## src/rtl/fitness_pkg.sv

```systemverilog
// ---------------------------------------------------------------------------
// fitness_pkg
//   Shared definitions for the image fitness evaluator:
//   - FSM state encoding (IDLE / ACCUM / DONE)
//   - count_width(): number of bits needed to hold a count from 0 to
//     max_count inclusive. It sizes the popcount and mismatch counters.
// ---------------------------------------------------------------------------
package fitness_pkg;

  localparam logic [1:0] ST_IDLE  = 2'd0;
  localparam logic [1:0] ST_ACCUM = 2'd1;
  localparam logic [1:0] ST_DONE  = 2'd2;

  // Guarded so that a degenerate max_count of 0 still yields a 1-bit field.
  function automatic int count_width(input int max_count);
    if (max_count < 1) begin
      return 1;
    end
    return $clog2(max_count + 1);
  endfunction

endpackage

```

## src/rtl/row_popcount.sv

```systemverilog
// ---------------------------------------------------------------------------
// row_popcount
//   Combinational population count of one image row.
//
// Ports
//   bits   in   Width                 row of pixel-mismatch bits
//   count  out  count_width(Width)    number of set bits in the row
// ---------------------------------------------------------------------------
module row_popcount
  import fitness_pkg::*;
#(
  parameter int Width = 8,
  localparam int CountWidth = count_width(Width)
) (
  input  logic [Width-1:0]      bits,
  output logic [CountWidth-1:0] count
);

  always_comb begin
    count = '0;
    for (int i = 0; i < Width; i++) begin
      count = count + CountWidth'(bits[i]);
    end
  end

endmodule

```

## src/rtl/image_fitness_evaluator.sv

```systemverilog
// ---------------------------------------------------------------------------
// image_fitness_evaluator
//   Computes the Hamming distance between the morphologic processor's
//   result image and the target image. It handles one row per cycle and
//   reports the result as the individual's fitness. It also keeps a record
//   of the best (lowest) fitness and the id of that individual.
//
// Ports
//   clk           in   1              clock, rising edge
//   rst           in   1              synchronous active-low reset
//   start         in   1              request an evaluation (accepted in IDLE)
//   image         in   W*H            result image, row r at [r*W +: W]
//   target        in   W*H            reference image
//   id            in   IdWidth        individual id, captured with start
//   clear_best    in   1              invalidate the best-so-far record
//   busy          out  1              evaluator not idle
//   done          out  1              one-cycle completion pulse
//   fitness       out  FitnessWidth   mismatch count of last evaluation
//   best_valid    out  1              best record holds a result
//   best_fitness  out  FitnessWidth   lowest fitness since reset/clear
//   best_id       out  IdWidth        id belonging to best_fitness
// ---------------------------------------------------------------------------
module image_fitness_evaluator
  import fitness_pkg::*;
#(
  parameter int ImageWidth  = 8,
  parameter int ImageHeight = 8,
  parameter int IdWidth     = 8,
  localparam int FitnessWidth = count_width(ImageWidth * ImageHeight)
) (
  input  logic                              clk,
  input  logic                              rst,
  input  logic                              start,
  input  logic [ImageWidth*ImageHeight-1:0] image,
  input  logic [ImageWidth*ImageHeight-1:0] target,
  input  logic [IdWidth-1:0]                id,
  input  logic                              clear_best,
  output logic                              busy,
  output logic                              done,
  output logic [FitnessWidth-1:0]           fitness,
  output logic                              best_valid,
  output logic [FitnessWidth-1:0]           best_fitness,
  output logic [IdWidth-1:0]                best_id
);

  localparam int PixelCount    = ImageWidth * ImageHeight;
  // row_idx must reach ImageHeight itself, so it is sized for 0..ImageHeight.
  localparam int RowIdxWidth   = count_width(ImageHeight);
  localparam int RowCountWidth = count_width(ImageWidth);

  logic [1:0]               state;
  logic [PixelCount-1:0]    diff;
  logic [RowIdxWidth-1:0]   row_idx;
  logic [FitnessWidth-1:0]  acc;
  logic [IdWidth-1:0]       id_reg;
  logic [RowCountWidth-1:0] row_count;
  logic                     rows_done;
  logic                     enter_done;

  // diff is shifted down one row per add, so the row being counted is
  // always diff[ImageWidth-1:0]. This avoids a wide variable-index mux.
  row_popcount #(
    .Width(ImageWidth)
  ) u_row_popcount (
    .bits (diff[ImageWidth-1:0]),
    .count(row_count)
  );

  // All rows have been added once row_idx reaches ImageHeight. The extra
  // ACCUM cycle spent on this check also gives the register timing for
  // fitness/best.
  assign rows_done  = (row_idx == RowIdxWidth'(ImageHeight));
  assign enter_done = (state == ST_ACCUM) && rows_done;
  assign busy       = (state != ST_IDLE);

  // Evaluation FSM and accumulator datapath.
  always_ff @(posedge clk) begin
    if (!rst) begin
      state   <= ST_IDLE;
      diff    <= '0;
      row_idx <= '0;
      acc     <= '0;
      id_reg  <= '0;
      done    <= 1'b0;
      fitness <= '0;
    end else begin
      done <= 1'b0;
      case (state)
        ST_IDLE: begin
          if (start) begin
            state   <= ST_ACCUM;
            diff    <= image ^ target;
            id_reg  <= id;
            row_idx <= '0;
            acc     <= '0;
          end
        end
        ST_ACCUM: begin
          if (rows_done) begin
            state   <= ST_DONE;
            done    <= 1'b1;
            fitness <= acc;
          end else begin
            acc     <= acc + FitnessWidth'(row_count);
            diff    <= diff >> ImageWidth;
            row_idx <= row_idx + RowIdxWidth'(1);
          end
        end
        ST_DONE: begin
          state <= ST_IDLE;
        end
        default: begin
          state <= ST_IDLE;
        end
      endcase
    end
  end

  // Best-so-far tracker. A clear on the completing edge wipes the old
  // record first, so the completing result always takes over. Otherwise
  // only a strictly lower count replaces the record, which keeps the
  // earlier id on ties.
  always_ff @(posedge clk) begin
    if (!rst) begin
      best_valid   <= 1'b0;
      best_fitness <= '1;
      best_id      <= '0;
    end else if (enter_done && (clear_best || !best_valid || (acc < best_fitness))) begin
      best_valid   <= 1'b1;
      best_fitness <= acc;
      best_id      <= id_reg;
    end else if (clear_best) begin
      best_valid   <= 1'b0;
      best_fitness <= '1;
    end
  end

endmodule
```

## config.mk

```make
export PLATFORM = ihp-sg13g2
export DESIGN_NAME = image_fitness_evaluator
export DESIGN_NICKNAME = d
export VERILOG_FILES = /design/src/rtl/fitness_pkg.sv /design/src/rtl/row_popcount.sv /design/src/rtl/image_fitness_evaluator.sv
export SDC_FILE = /design/constraint.sdc
export NUM_CORES = 1
export LEC_CHECK = 0
export BUFFER_PORTS_ARGS = -buffer_cell sg13g2_buf_2
export CAP_MARGIN = 10
export CORE_MARGIN = 30
export CORE_UTILIZATION = 40
export DETAILED_ROUTE_END_ITERATION = 8
export GPL_TIMING_DRIVEN = 0
export PLACE_DENSITY = 0.74
export SYNTH_ARGS = -nofsm -noshare
export SYNTH_HDL_FRONTEND = slang
export SYNTH_SLANG_ARGS = --single-unit
```

## constraint.sdc

```tcl
create_clock -name clk -period 1.8 [get_ports clk]
set_clock_uncertainty 0.15 [all_clocks]
set_input_delay 0.18 -clock clk [delete_from_list [all_inputs] [get_ports clk]]
set_output_delay 0.18 -clock clk [all_outputs]
set_load 0.01 [all_outputs]
```

==> summary.txt, run 1 <==
Power and ir drop
  – Leak Pwr: a little under 900 nW
  – Power Density: 415 nW/um^2
  – Worst vdd ir: between 0.004 and 0.005 V

Clock network
  – Clk Latency, worst-skew pair: about 0.3 ns
  – TritonCTS Buffers: 17
  – CTS tree: done
  – Clock-pin slew on the worst setup and hold paths: 0.03 ns
  – Total clock sinks: 109
  – H-tree levels: 4
  – Clk buf depth: 2
  – Clk root buf: buf_8

Timing
  – Final WS setup: -0.195 ns
  – Worst-Margin Slew: between 0.3 and 0.4 ns
  – Endpoints failing setup: 5
  – Max_slew headroom: 87.7%
  – RSZ-0062 raised after global routing: yes
  – Hold Slack: 0.0239 ns
  – Final worst path period share: 111%
  – Final Critical Period: 2.00 ns
  – Final hold violation count: 0
  – Max Fclk: 501 MHz
  – Final Slew Violations: 0
  – Max-fanout violation count: 1

Placed design
  – Detailed placement HPWL: 23,400 microns
  – Place WS: -0.432 ns
  – IO Port Bufs: around 160
  – RD Place Congestion: between 0.5 and 0.6

Floorplan
  – Initial core utilization: 40.9%
  – I/O pins: 165
  – # Taps: 0
  – Row cnt: 44
  – Core region area: 28,100 sq um
  – Die height: 230 microns
  – Die ar.: 52,700 sq um
  – Die X: 230 microns

Yosys
  – Top post-synthesis cells by area: dfrbpq_1 46%, nor2_1 9.1%, a221oi_1 8.3%
  – Yosys reg bits: 109
  – Main synth FF type: dfrbpq_1
  – Post-synth top cells: 144 x nor2_1, 109 x dfrbpq_1, 83 x a21oi_1
  – Most common cell in the netlist: nor2_1
  – Biggest area consumer among synthesized cells: dfrbpq_1
  – Yosys cell types: 33
  – Synthesized netlist cell count: 722
  – Top cell type's share of synthesized area: a little under half
  – Cell area after synthesis: 11,500 sq um
  – Syn Area/Cell: 15.9 sq um
  – Number of synthesis warnings: 1
  – Register area share after synthesis: roughly 46%

Global routing
  – Pin count of the biggest net entering global routing: 17
  – First-pass GRT wire length: between 40,000 and 50,000 microns
  – Grt ovf: 0
  – Initial antenna violation count: 0
  – Vias in the first global route: 6,327
  – Global-route usage over all layers: 7.46%

Drt
  – Post-DRT Antenna Nets: 0
  – Via count: between 6,000 and 7,000
  – Metal4 wire length: ~940 microns
  – Routed length on Metal2: approximately 16,000 microns
  – Final WL: 29,400 microns
  – Avg WL per Cell: 26.3 microns
  – Via density: 5.52
  – Initial DRT Pass Iterations: 5
  – Metal3 Wirelength: 12,300 microns
  – Initial DRC Count: 265
  – DRC viols: 0
  – Top Layer Used: Metal4

Setup path
  – CP startpoint kind: register
  – CP most frequent cell: o21ai_1
  – Crit path buffers/inverters: 3
  – Crit path kind: reg -> reg
  – Crit-path leading delay family: compound AO/OA/AOI/OAI gates
  – CP Capture Type: register
  – CP max stage delay: 0.21 ns
  – R2R Path End: acc[4]
  – Crit-path cells: buf_16 > buf_16 > o21ai_1 > and4_1 > nor4_2 > o21ai_1 > buf_2 > a221oi_1 > o21ai_1 > o21ai_1 > a21o_1 > a221oi_1
  – CP Max Fanout: 7
  – Crit path arrival time: 2.00 ns
  – CP required: approximately 1.8 ns
  – Worst R2R Setup Slack: -0.20 ns
  – Slowest CP cell: dfrbpq_2
  – Worst-case reg-to-reg path depth: 12
  – Critical R2R Launch: diff[6]

Worst hold path
  – Hold Path Cell Cnt: 5
  – Hold Path Origin: target[27]
  – Hold Path Class: in -> reg
  – Hold Path Sink: diff[27]

Status
  – Outcome: finished, violations left
  – Violated checks: fanout limit, setup timing

Final layout
  – Layout cell share with drive strength beyond 1: 20.4%
  – Layout area overhead: 36.3%
  – Largest register FFs: 64
  – Number of diodes: 0
  – Final nets: 1,258

Job
  – Max Cap Viol: 0
==> where the power goes <==
part	total, mW	switching (mW)	internal (mW)
sequential	3.53	0.0662	3.46
combinational	0.948	0.492	0.456
clock	2.02	0.687	1.33
==> worst min-delay path, delay by kind of cell <==
family                 cells  cell delay (ns)
buffers and inverters      1             0.05
AO/OA/AOI/OAI              2             0.10
AND/OR/NAND/NOR            1             0.03
XOR/XNOR                   1             0.06
==> layout make-up <==
| class | count | area, sq um |
|---|---|---|
| flip-flops and latches | 109 | 5350 |
| plain buffers | 61 | 570 |
| inverters | 20 | 112 |
| clock inverters | 3 | 16.3 |
| repair buffers | 274 | 2630 |
| clock buffers | 17 | 749 |
| tie cells | 109 | 791 |
| multi-input cells | 526 | 5460 |
| fillers | 1550 | 12400 |
==> worst max path at each step <==
stage / start / depth (start not counted) / slack, ns / end
floorplan: diff[6] / 10 / 0.005 / acc[6]
finish: diff[6] / 12 / -0.20 / acc[4]
CTS: diff[6] / 12 / -0.19 / acc[4]
global placement: diff[6] / 11 / -0.24 / acc[6]
global route: diff[6] / 12 / -0.35 / acc[4]
detailed placement: diff[6] / 12 / -0.43 / acc[4]
==> stage by stage <==
step / power, mW / cells / setup TNS, ns / instance area, sq um / util, %
detailed placement: 4.39 / 1046 / -2.76 / 14100 / 50.3
global route: 6.73 / 1119 / -1.69 / 15700 / 55.8
global placement: 4.33 / 992 / -0.792 / 13800 / 49.0
CTS: 6.51 / 1121 / -0.731 / 15600 / 55.7
floorplan: 4.07 / 830 / 0 / 12300 / -
finish: 6.50 / 1119 / -0.859 / 15700 / 55.8
==> timing repair <==
action / 4_1_cts / 5_1_grt
endpoints found under the hold margin: 16 / 0
pin swaps: 29 / 28
hold buffers: 24 / 0
endpoints found under the setup margin: 44 / 76
resized for setup: 29 / 20
setup buffers: 39 / 7
==> layout by cell type, fill, tap and decap left out, types with 21 or more instances in the layout <==
master / Yosys / routed
nand2_1: 23 / 22
xnor2_1: 65 / 65
buf_2: 1 / 178
dlygate4sd3_1: 0 / 24
inv_1: 20 / 21
nor2_1: 144 / 144
a21oi_1: 83 / 81
tiehi: 1 / 109
buf_1: 58 / 119
o21ai_1: 21 / 21
a221oi_1: 66 / 66
nand3_1: 25 / 25
dfrbpq_1: 109 / 103
==> cells by family (layout without fill, tap and decap cells) <==
family	count (synthesis)	after routing	synth area share (%)
simple gates	258	258	18.2
compound gates	181	181	17.7
flops	109	109	46.4
buf+inv	86	375	6.31
xor+xnor	77	77	9.72
mux	10	10	1.58
other cells	1	109	0.0631
==> routing by layer <==
layer / vias up / track usage (%)
Metal5: - / 0
Metal4: 0 / 0.176
Metal3: 176 / 11.2
Metal2: 2706 / 19.4
Metal1: 3295 / -
(Power assumes the default switching activity.)
==> inputs of run 2 (changes only) <==
--- a/config.mk
+++ b/config.mk
@@ -12,6 +12,7 @@
 export DETAILED_ROUTE_END_ITERATION = 8
 export GPL_TIMING_DRIVEN = 0
 export PLACE_DENSITY = 0.74
+export SKIP_CTS_REPAIR_TIMING = 1
 export SYNTH_ARGS = -nofsm -noshare
 export SYNTH_HDL_FRONTEND = slang
 export SYNTH_SLANG_ARGS = --single-unit
==> summary.txt, run 2 (synthesis results as in run 1) <==
Drt
  – Via count: 6,061 (-1.9%)
  – Initial DRT Pass Iterations: 5 (unchanged)
  – Metal3 Wirelength: 12,300 microns (-0.34%)
  – Via density: 5.50 (-0.45%)
  – Initial DRC Count: 274 (+3.4%)
  – Metal4 wire length: 899 microns (-4.6%)
  – Routed length on Metal2: 15,600 microns (-3.0%)
  – Final WL: 28,800 microns (-1.9%)
  – Avg WL per Cell: 26.1 microns (-0.49%)
  – DRC viols: 0 (unchanged)
  – Post-DRT Antenna Nets: 0 (unchanged)

Setup path
  – Crit path arrival time: 2.15 ns (+0.15 ns)
  – CP Max Fanout: 8 (+1)
  – CP max stage delay: 0.21 ns (about the same)
  – Slowest CP cell: dfrbpq_2
  – Crit path kind: reg -> reg
  – Crit path buffers/inverters: 4 (+1)
  – CP most frequent cell: xnor2_1
  – Crit-path cells: xnor2_1 > xnor2_1 > xnor2_1 > buf_8 > buf_16 > o21ai_1 > buf_1 > or2_2 > a221oi_1 > o21ai_1 > buf_2 > nand4_1 > mux2_1
  – CP required: 1.83 ns (+0.03 ns)
  – Crit-path leading delay family: compound AO/OA/AOI/OAI gates
  – CP Capture Type: register
  – CP startpoint kind: register

Timing
  – Final Critical Period: 2.11 ns (+0.117 ns)
  – Max Fclk: 473 MHz (-5.5%)
  – Final hold violation count: 2 (+2)
  – Max_slew headroom: 87.7% (about the same)
  – Endpoints failing setup: 6 (+1)
  – Final WS setup: -0.312 ns (-0.117 ns)
  – Worst-Margin Slew: 0.308 ns (-0.00105 ns)
  – Max-fanout violation count: 1 (unchanged)
  – Final worst path period share: 117% (+6.5 points)
  – Final Slew Violations: 0 (unchanged)
  – Hold Slack: -0.0107 ns (-0.0345 ns)
  – RSZ-0062 raised after global routing: yes

Placed design
  – IO Port Bufs: 162 (unchanged)
  – RD Place Congestion: 0.580 (unchanged)
  – Dpl cell area: 14,100 sq um (unchanged)
  – Detailed placement HPWL: 23,400 microns (unchanged)

Power and ir drop
  – Net Sw Power: 1.24 mW (-0.72%)
  – Power share of the combinational group: 14.9% (+0.3 points)
  – Leak Pwr: 882 nW (+0.62%)
  – Internal cell power: 5.28 mW (+0.49%)
  – Switching portion of total power: 19.0% (-0.19 points)
  – Worst vdd ir: 0.00452 V (about the same)
  – Power Density: 419 nW/um^2 (+1.0%)
  – Sequential share of power: 54.1% (-0.2 points)
  – Clk pwr share: 31.0% (about the same)
  – Power Total: 6.51 mW (+0.26%)

Final layout
  – Final nets: 1,242 (-1.3%)
  – Most frequent cells in the layout: 177 x buf_2, 144 x nor2_1, 109 x tiehi
  – Most common cell after layout, fill and taps aside: buf_2
  – FF/Latch Area: 5350 sq um (about the same)
  – Layout cell share with drive strength beyond 1: 20.7% (+0.30 points)
  – Largest register FFs: 64 (unchanged)
  – Final instance area: 15,600 sq um (-0.78%)
  – Fillers: 1,559 (+0.58%)
  – Area of the multi-input gates: 5460 sq um (unchanged)
  – Number of diodes: 0 (unchanged)
  – Layout area overhead: 35.2%

Clock network
  – H-tree levels: 4 (unchanged)
  – Clk root buf: buf_8
  – Clk Latency, worst-skew pair: 0.30 ns (about the same)
  – Total clock sinks: 109 (unchanged)
  – Clk buf depth: 2 (unchanged)
  – TritonCTS Buffers: 17 (unchanged)
  – Clock-pin slew on the worst setup and hold paths: 0.03 ns (about the same)
  – CTS tree: done

Job
  – Max Cap Viol: 0 (unchanged)

Floorplan
  – Die height: 230 microns (unchanged)
  – Core region area: 28,100 sq um (unchanged)
  – I/O pins: 165 (unchanged)
  – Row cnt: 44 (unchanged)
  – # Taps: 0 (unchanged)
  – Die X: 230 microns (unchanged)
  – Die ar.: 52,700 sq um (unchanged)
  – Initial core utilization: 40.9% (unchanged)

Global routing
  – Vias in the first global route: 6,108 (-3.5%)
  – Initial antenna violation count: 0 (unchanged)
  – Global-route usage over all layers: 7.19% (-0.28 points)
  – Pin count of the biggest net entering global routing: 17 (unchanged)
  – Grt ovf: 0 (unchanged)
  – First-pass GRT wire length: 42,700 microns (-3.9%)

Status
  – Violated checks: hold timing, fanout limit, setup timing
  – Outcome: finished, violations left

Worst hold path
  – Hold Path Class: in -> reg
==> run 2: final cells by class <==
type	instances	share of cell area (%)
plain buffers	63	3.85
tie cells	109	5.09
flip-flops and latches	109	34.4
multi-input cells	526	35.1
inverters	20	0.723
clock inverters	3	0.105
clock buffers	17	4.82
repair buffers	256	15.9
==> run 2: final timing paths <==
path / start / to / slack, ns / depth (start not counted)
worst min register to register: id_reg[3] / best_id[3] / 0.14 / 2
worst max-delay path: diff[6] / acc[6] / -0.31 / 13
worst max register to register: diff[6] / acc[6] / -0.31 / 13
worst min-delay path: target[56] / diff[56] / -0.01 / 4
==> run 2: power by group through the flow <==
stage                     clock [mW]  combinational, mW  sequential (mW)
after floorplan                    0              0.543             3.53
after global placement             0              0.786             3.54
after detailed placement           0              0.842             3.55
after CTS                       2.05              0.848             3.52
after global routing            2.14               1.07             3.54
final                           2.02              0.968             3.53
==> run 2: metrics by stage <==
stage | TNS [ns] | utilization, % | instances | setup WS [ns]
after global placement | -0.792 | 49.0 | 992 | -0.241
after global routing | -1.87 | 55.3 | 1103 | -0.446
after detailed placement | -2.76 | 50.3 | 1046 | -0.432
after floorplan | 0 | - | 830 | 0.00483
final | -1.03 | 55.3 | 1103 | -0.312
after CTS | -3.24 | 53.1 | 1066 | -0.446
==> run 2: worst reg2reg max path, stage by stage (launching register included) <==
cell and delay, ns:
dfrbpq_2 0.21, xnor2_1 0.11, xnor2_1 0.12, xnor2_1 0.14, buf_8 0.11, buf_16 0.07, o21ai_1 0.19, buf_1 0.12
or2_2 0.08, a221oi_1 0.08, o21ai_1 0.19, buf_2 0.13, nand4_1 0.12, mux2_1 0.16
==> run 2: routing by layer <==
layer | global-route usage [%] | vias up | part of all wire [%]
Metal1 | - | 3258 | -
Metal2 | 18.5 | 2657 | 54
Metal3 | 10.9 | 146 | 43
Metal4 | 0.134 | 0 | 3.1
Metal5 | 0 | - | 0
==> inputs of run 3 (changes only) <==
--- a/config.mk
+++ b/config.mk
@@ -5,13 +5,14 @@
 export SDC_FILE = /design/constraint.sdc
 export NUM_CORES = 1
 export LEC_CHECK = 0
-export BUFFER_PORTS_ARGS = -buffer_cell sg13g2_buf_2
 export CAP_MARGIN = 10
 export CORE_MARGIN = 30
 export CORE_UTILIZATION = 40
 export DETAILED_ROUTE_END_ITERATION = 8
+export DONT_BUFFER_PORTS = 1
 export GPL_TIMING_DRIVEN = 0
-export PLACE_DENSITY = 0.74
+export PLACE_DENSITY = 0.67
+export RECOVER_POWER = 50
 export SKIP_CTS_REPAIR_TIMING = 1
 export SYNTH_ARGS = -nofsm -noshare
 export SYNTH_HDL_FRONTEND = slang
==> summary.txt, run 3 (synthesis results as in run 1) <==
Power and ir drop
  – Leak Pwr: 901 nW (+2.1%)
  – Worst vdd ir: 0.0140 V (+210%)
  – Power Density: 427 nW/um^2 (+1.9%)

Final layout
  – Largest register FFs: 64 (unchanged)
  – Final non-filler cell total: 1,020 (-7.5%)
  – Fin util: 54.8% (-0.52 points)
  – Final nets: 1,159 (-6.7%)
  – Area of the multi-input gates: 5440 sq um (-0.27%)
  – Most frequent cells in the layout: 144 x nor2_1, 109 x tiehi, 104 x buf_1, 104 x dfrbpq_1, 103 x dlygate4sd3_1
  – Layout area overhead: 33.9%
  – Layout cell share with drive strength beyond 1: 5.98% (-15 points)
  – Number of diodes: 0 (unchanged)
  – FF/Latch Area: 5350 sq um (about the same)
  – Most common cell after layout, fill and taps aside: nor2_1
  – Fillers: 1,528 (-2.0%)

Placed design
  – Placed Cells: 884 (-15%)
  – RD Place Congestion: 0.569 (-1.9%)
  – IO Port Bufs: 0 (-100%)
  – Place WS: -0.474 ns (-0.0423 ns)
  – Detailed placement HPWL: 22,400 microns (-4.6%)

Drt
  – Post-DRT Antenna Nets: 0 (unchanged)
  – Via count: 5,868 (-3.2%)
  – Via density: 5.75 (+4.7%)
  – DRC viols: 0 (unchanged)
  – Initial DRT Pass Iterations: 4 (-1)
  – Initial DRC Count: 297 (+8.4%)
  – Final WL: 29,500 microns (+2.5%)
  – Avg WL per Cell: 29.0 microns (+11%)

Clock network
  – Clk root buf: buf_8
  – H-tree levels: 4 (unchanged)
  – Clk Latency, worst-skew pair: 0.31 ns (about the same)
  – CTS tree: done
  – TritonCTS Buffers: 17 (unchanged)
  – Total clock sinks: 109 (unchanged)
  – Clock-pin slew on the worst setup and hold paths: 0.03 ns (about the same)
  – Clk buf depth: 2 (unchanged)

Worst hold path
  – Hold Path Origin: target[15]
  – Hold Path Class: in -> reg

Floorplan
  – Die X: 230 microns (unchanged)
  – Die ar.: 52,700 sq um (unchanged)
  – I/O pins: 165 (unchanged)
  – Die height: 230 microns (unchanged)
  – Core region area: 28,100 sq um (unchanged)
  – # Taps: 0 (unchanged)
  – Row cnt: 44 (unchanged)
  – Initial core utilization: 40.9% (unchanged)

Setup path
  – CP startpoint kind: register
  – CP most frequent cell: xnor2_1
  – Crit path kind: reg -> reg
  – Setup crit start: diff[4]
  – Critical R2R Launch: diff[4]
  – CP Capture Type: register
  – Crit-path cells: xnor2_1 > xnor2_1 > xnor2_1 > buf_8 > buf_16 > o21ai_1 > or2_2 > a21oi_2 > a21oi_1 > nand4_1 > mux2_1
  – Crit path arrival time: 2.11 ns (-0.04 ns)
  – Slowest CP cell: dfrbpq_2
  – CP Max Fanout: 6 (-2)
  – CP max stage delay: 0.21 ns (about the same)
  – Crit-path leading delay family: compound AO/OA/AOI/OAI gates
  – Crit path buffers/inverters: 2 (-2)
  – CP required: 1.84 ns (about the same)

Job
  – Max Cap Viol: 0 (unchanged)

Status
  – Outcome: finished, violations left
  – Violated checks: hold timing, fanout limit, setup timing

Timing
  – Hold Slack: -0.0327 ns (-0.0221 ns)
  – Final hold violation count: 8 (+6)
  – Max Fclk: 484 MHz (+2.2%)
  – Endpoints failing setup: 50 (+44)
  – RSZ-0062 raised after global routing: yes
  – Final Slew Violations: 0 (unchanged)
  – Worst-Margin Slew: 0.306 ns (-0.00218 ns)
  – Final worst path period share: 115% (-2.5 points)
  – Max-fanout violation count: 1 (unchanged)
  – Max_slew headroom: 87.8% (about the same)
  – Final Critical Period: 2.07 ns (-0.0455 ns)
  – Final WS setup: -0.267 ns (+0.0455 ns)

Global routing
  – Global-route usage over all layers: 6.91% (-0.28 points)
  – First-pass GRT wire length: 40,100 microns (-5.9%)
  – Initial antenna violation count: 0 (unchanged)
  – Vias in the first global route: 5,604 (-8.3%)
  – Pin count of the biggest net entering global routing: 17 (unchanged)
  – Grt ovf: 0 (unchanged)
## run 3: cell count changes in the layout (fill, tap and decap cells not counted)
cell / before / now
nor4_2: 2 / 1
nand2_1: 22 / 23
buf_4: 4 / 7
nand2_2: 2 / 1
buf_2: 177 / 12
inv_1: 21 / 22
nor4_1: 1 / 2
dlygate4sd3_1: 20 / 103
dfrbpq_2: 7 / 5
buf_1: 108 / 104
dfrbpq_1: 102 / 104
inv_2: 2 / 1
## run 3: where the power goes
group	internal, mW	total, mW	switching (mW)
Combinational	0.548	1.03	0.480
Sequential	3.46	3.52	0.0646
Clock	1.34	2.02	0.683
Total	5.35	6.57	1.23
## run 3: cell type report
class                      count  share of cell area, %
clock inverter                 3                  0.106
tie                          109                   5.13
inverter                      20                  0.718
buffer                        63                   3.87
sequential                   109                   34.7
timing repair buffer         173                   15.3
clock buffer                  17                   4.86
multi-input combinational    526                   35.3
## run 3: final timing paths
path	to	slack [ns]	cells after the start
worst min register to register	best_id[2]	0.14	2
worst min-delay path	diff[15]	-0.03	4
worst max register to register	acc[6]	-0.27	11
worst max-delay path	acc[6]	-0.27	11
## run 3: metrics by stage
step	setup TNS [ns]	area, sq um	power [mW]
5_1_grt	-14.21	15400	6.81
6_report	-3.75	15400	6.57
4_1_cts	-10.34	13400	6.31
3_5_place_dp	-9.61	12700	4.28
3_3_place_gp	-0.918	12300	4.23
2_1_floorplan	0	12300	4.07
## run 3: worst register-to-register path: stages, from the launching register on
cell      delay, ns
dfrbpq_2       0.21
xnor2_1        0.13
xnor2_1        0.13
xnor2_1        0.13
buf_8          0.11
buf_16         0.07
o21ai_1        0.21
or2_2          0.17
a21oi_2        0.10
a21oi_1        0.21
nand4_1        0.18
mux2_1         0.16
## run 3: per-layer routing
metal	GRT usage [%]	vias up	part of all wire [%]	wire, microns
Metal3	11.6	125	43	12800
Metal2	16.4	2653	54	16000
Metal5	0	-	0	0
Metal4	0.0503	0	2.5	736
Metal1	-	3090	-	-
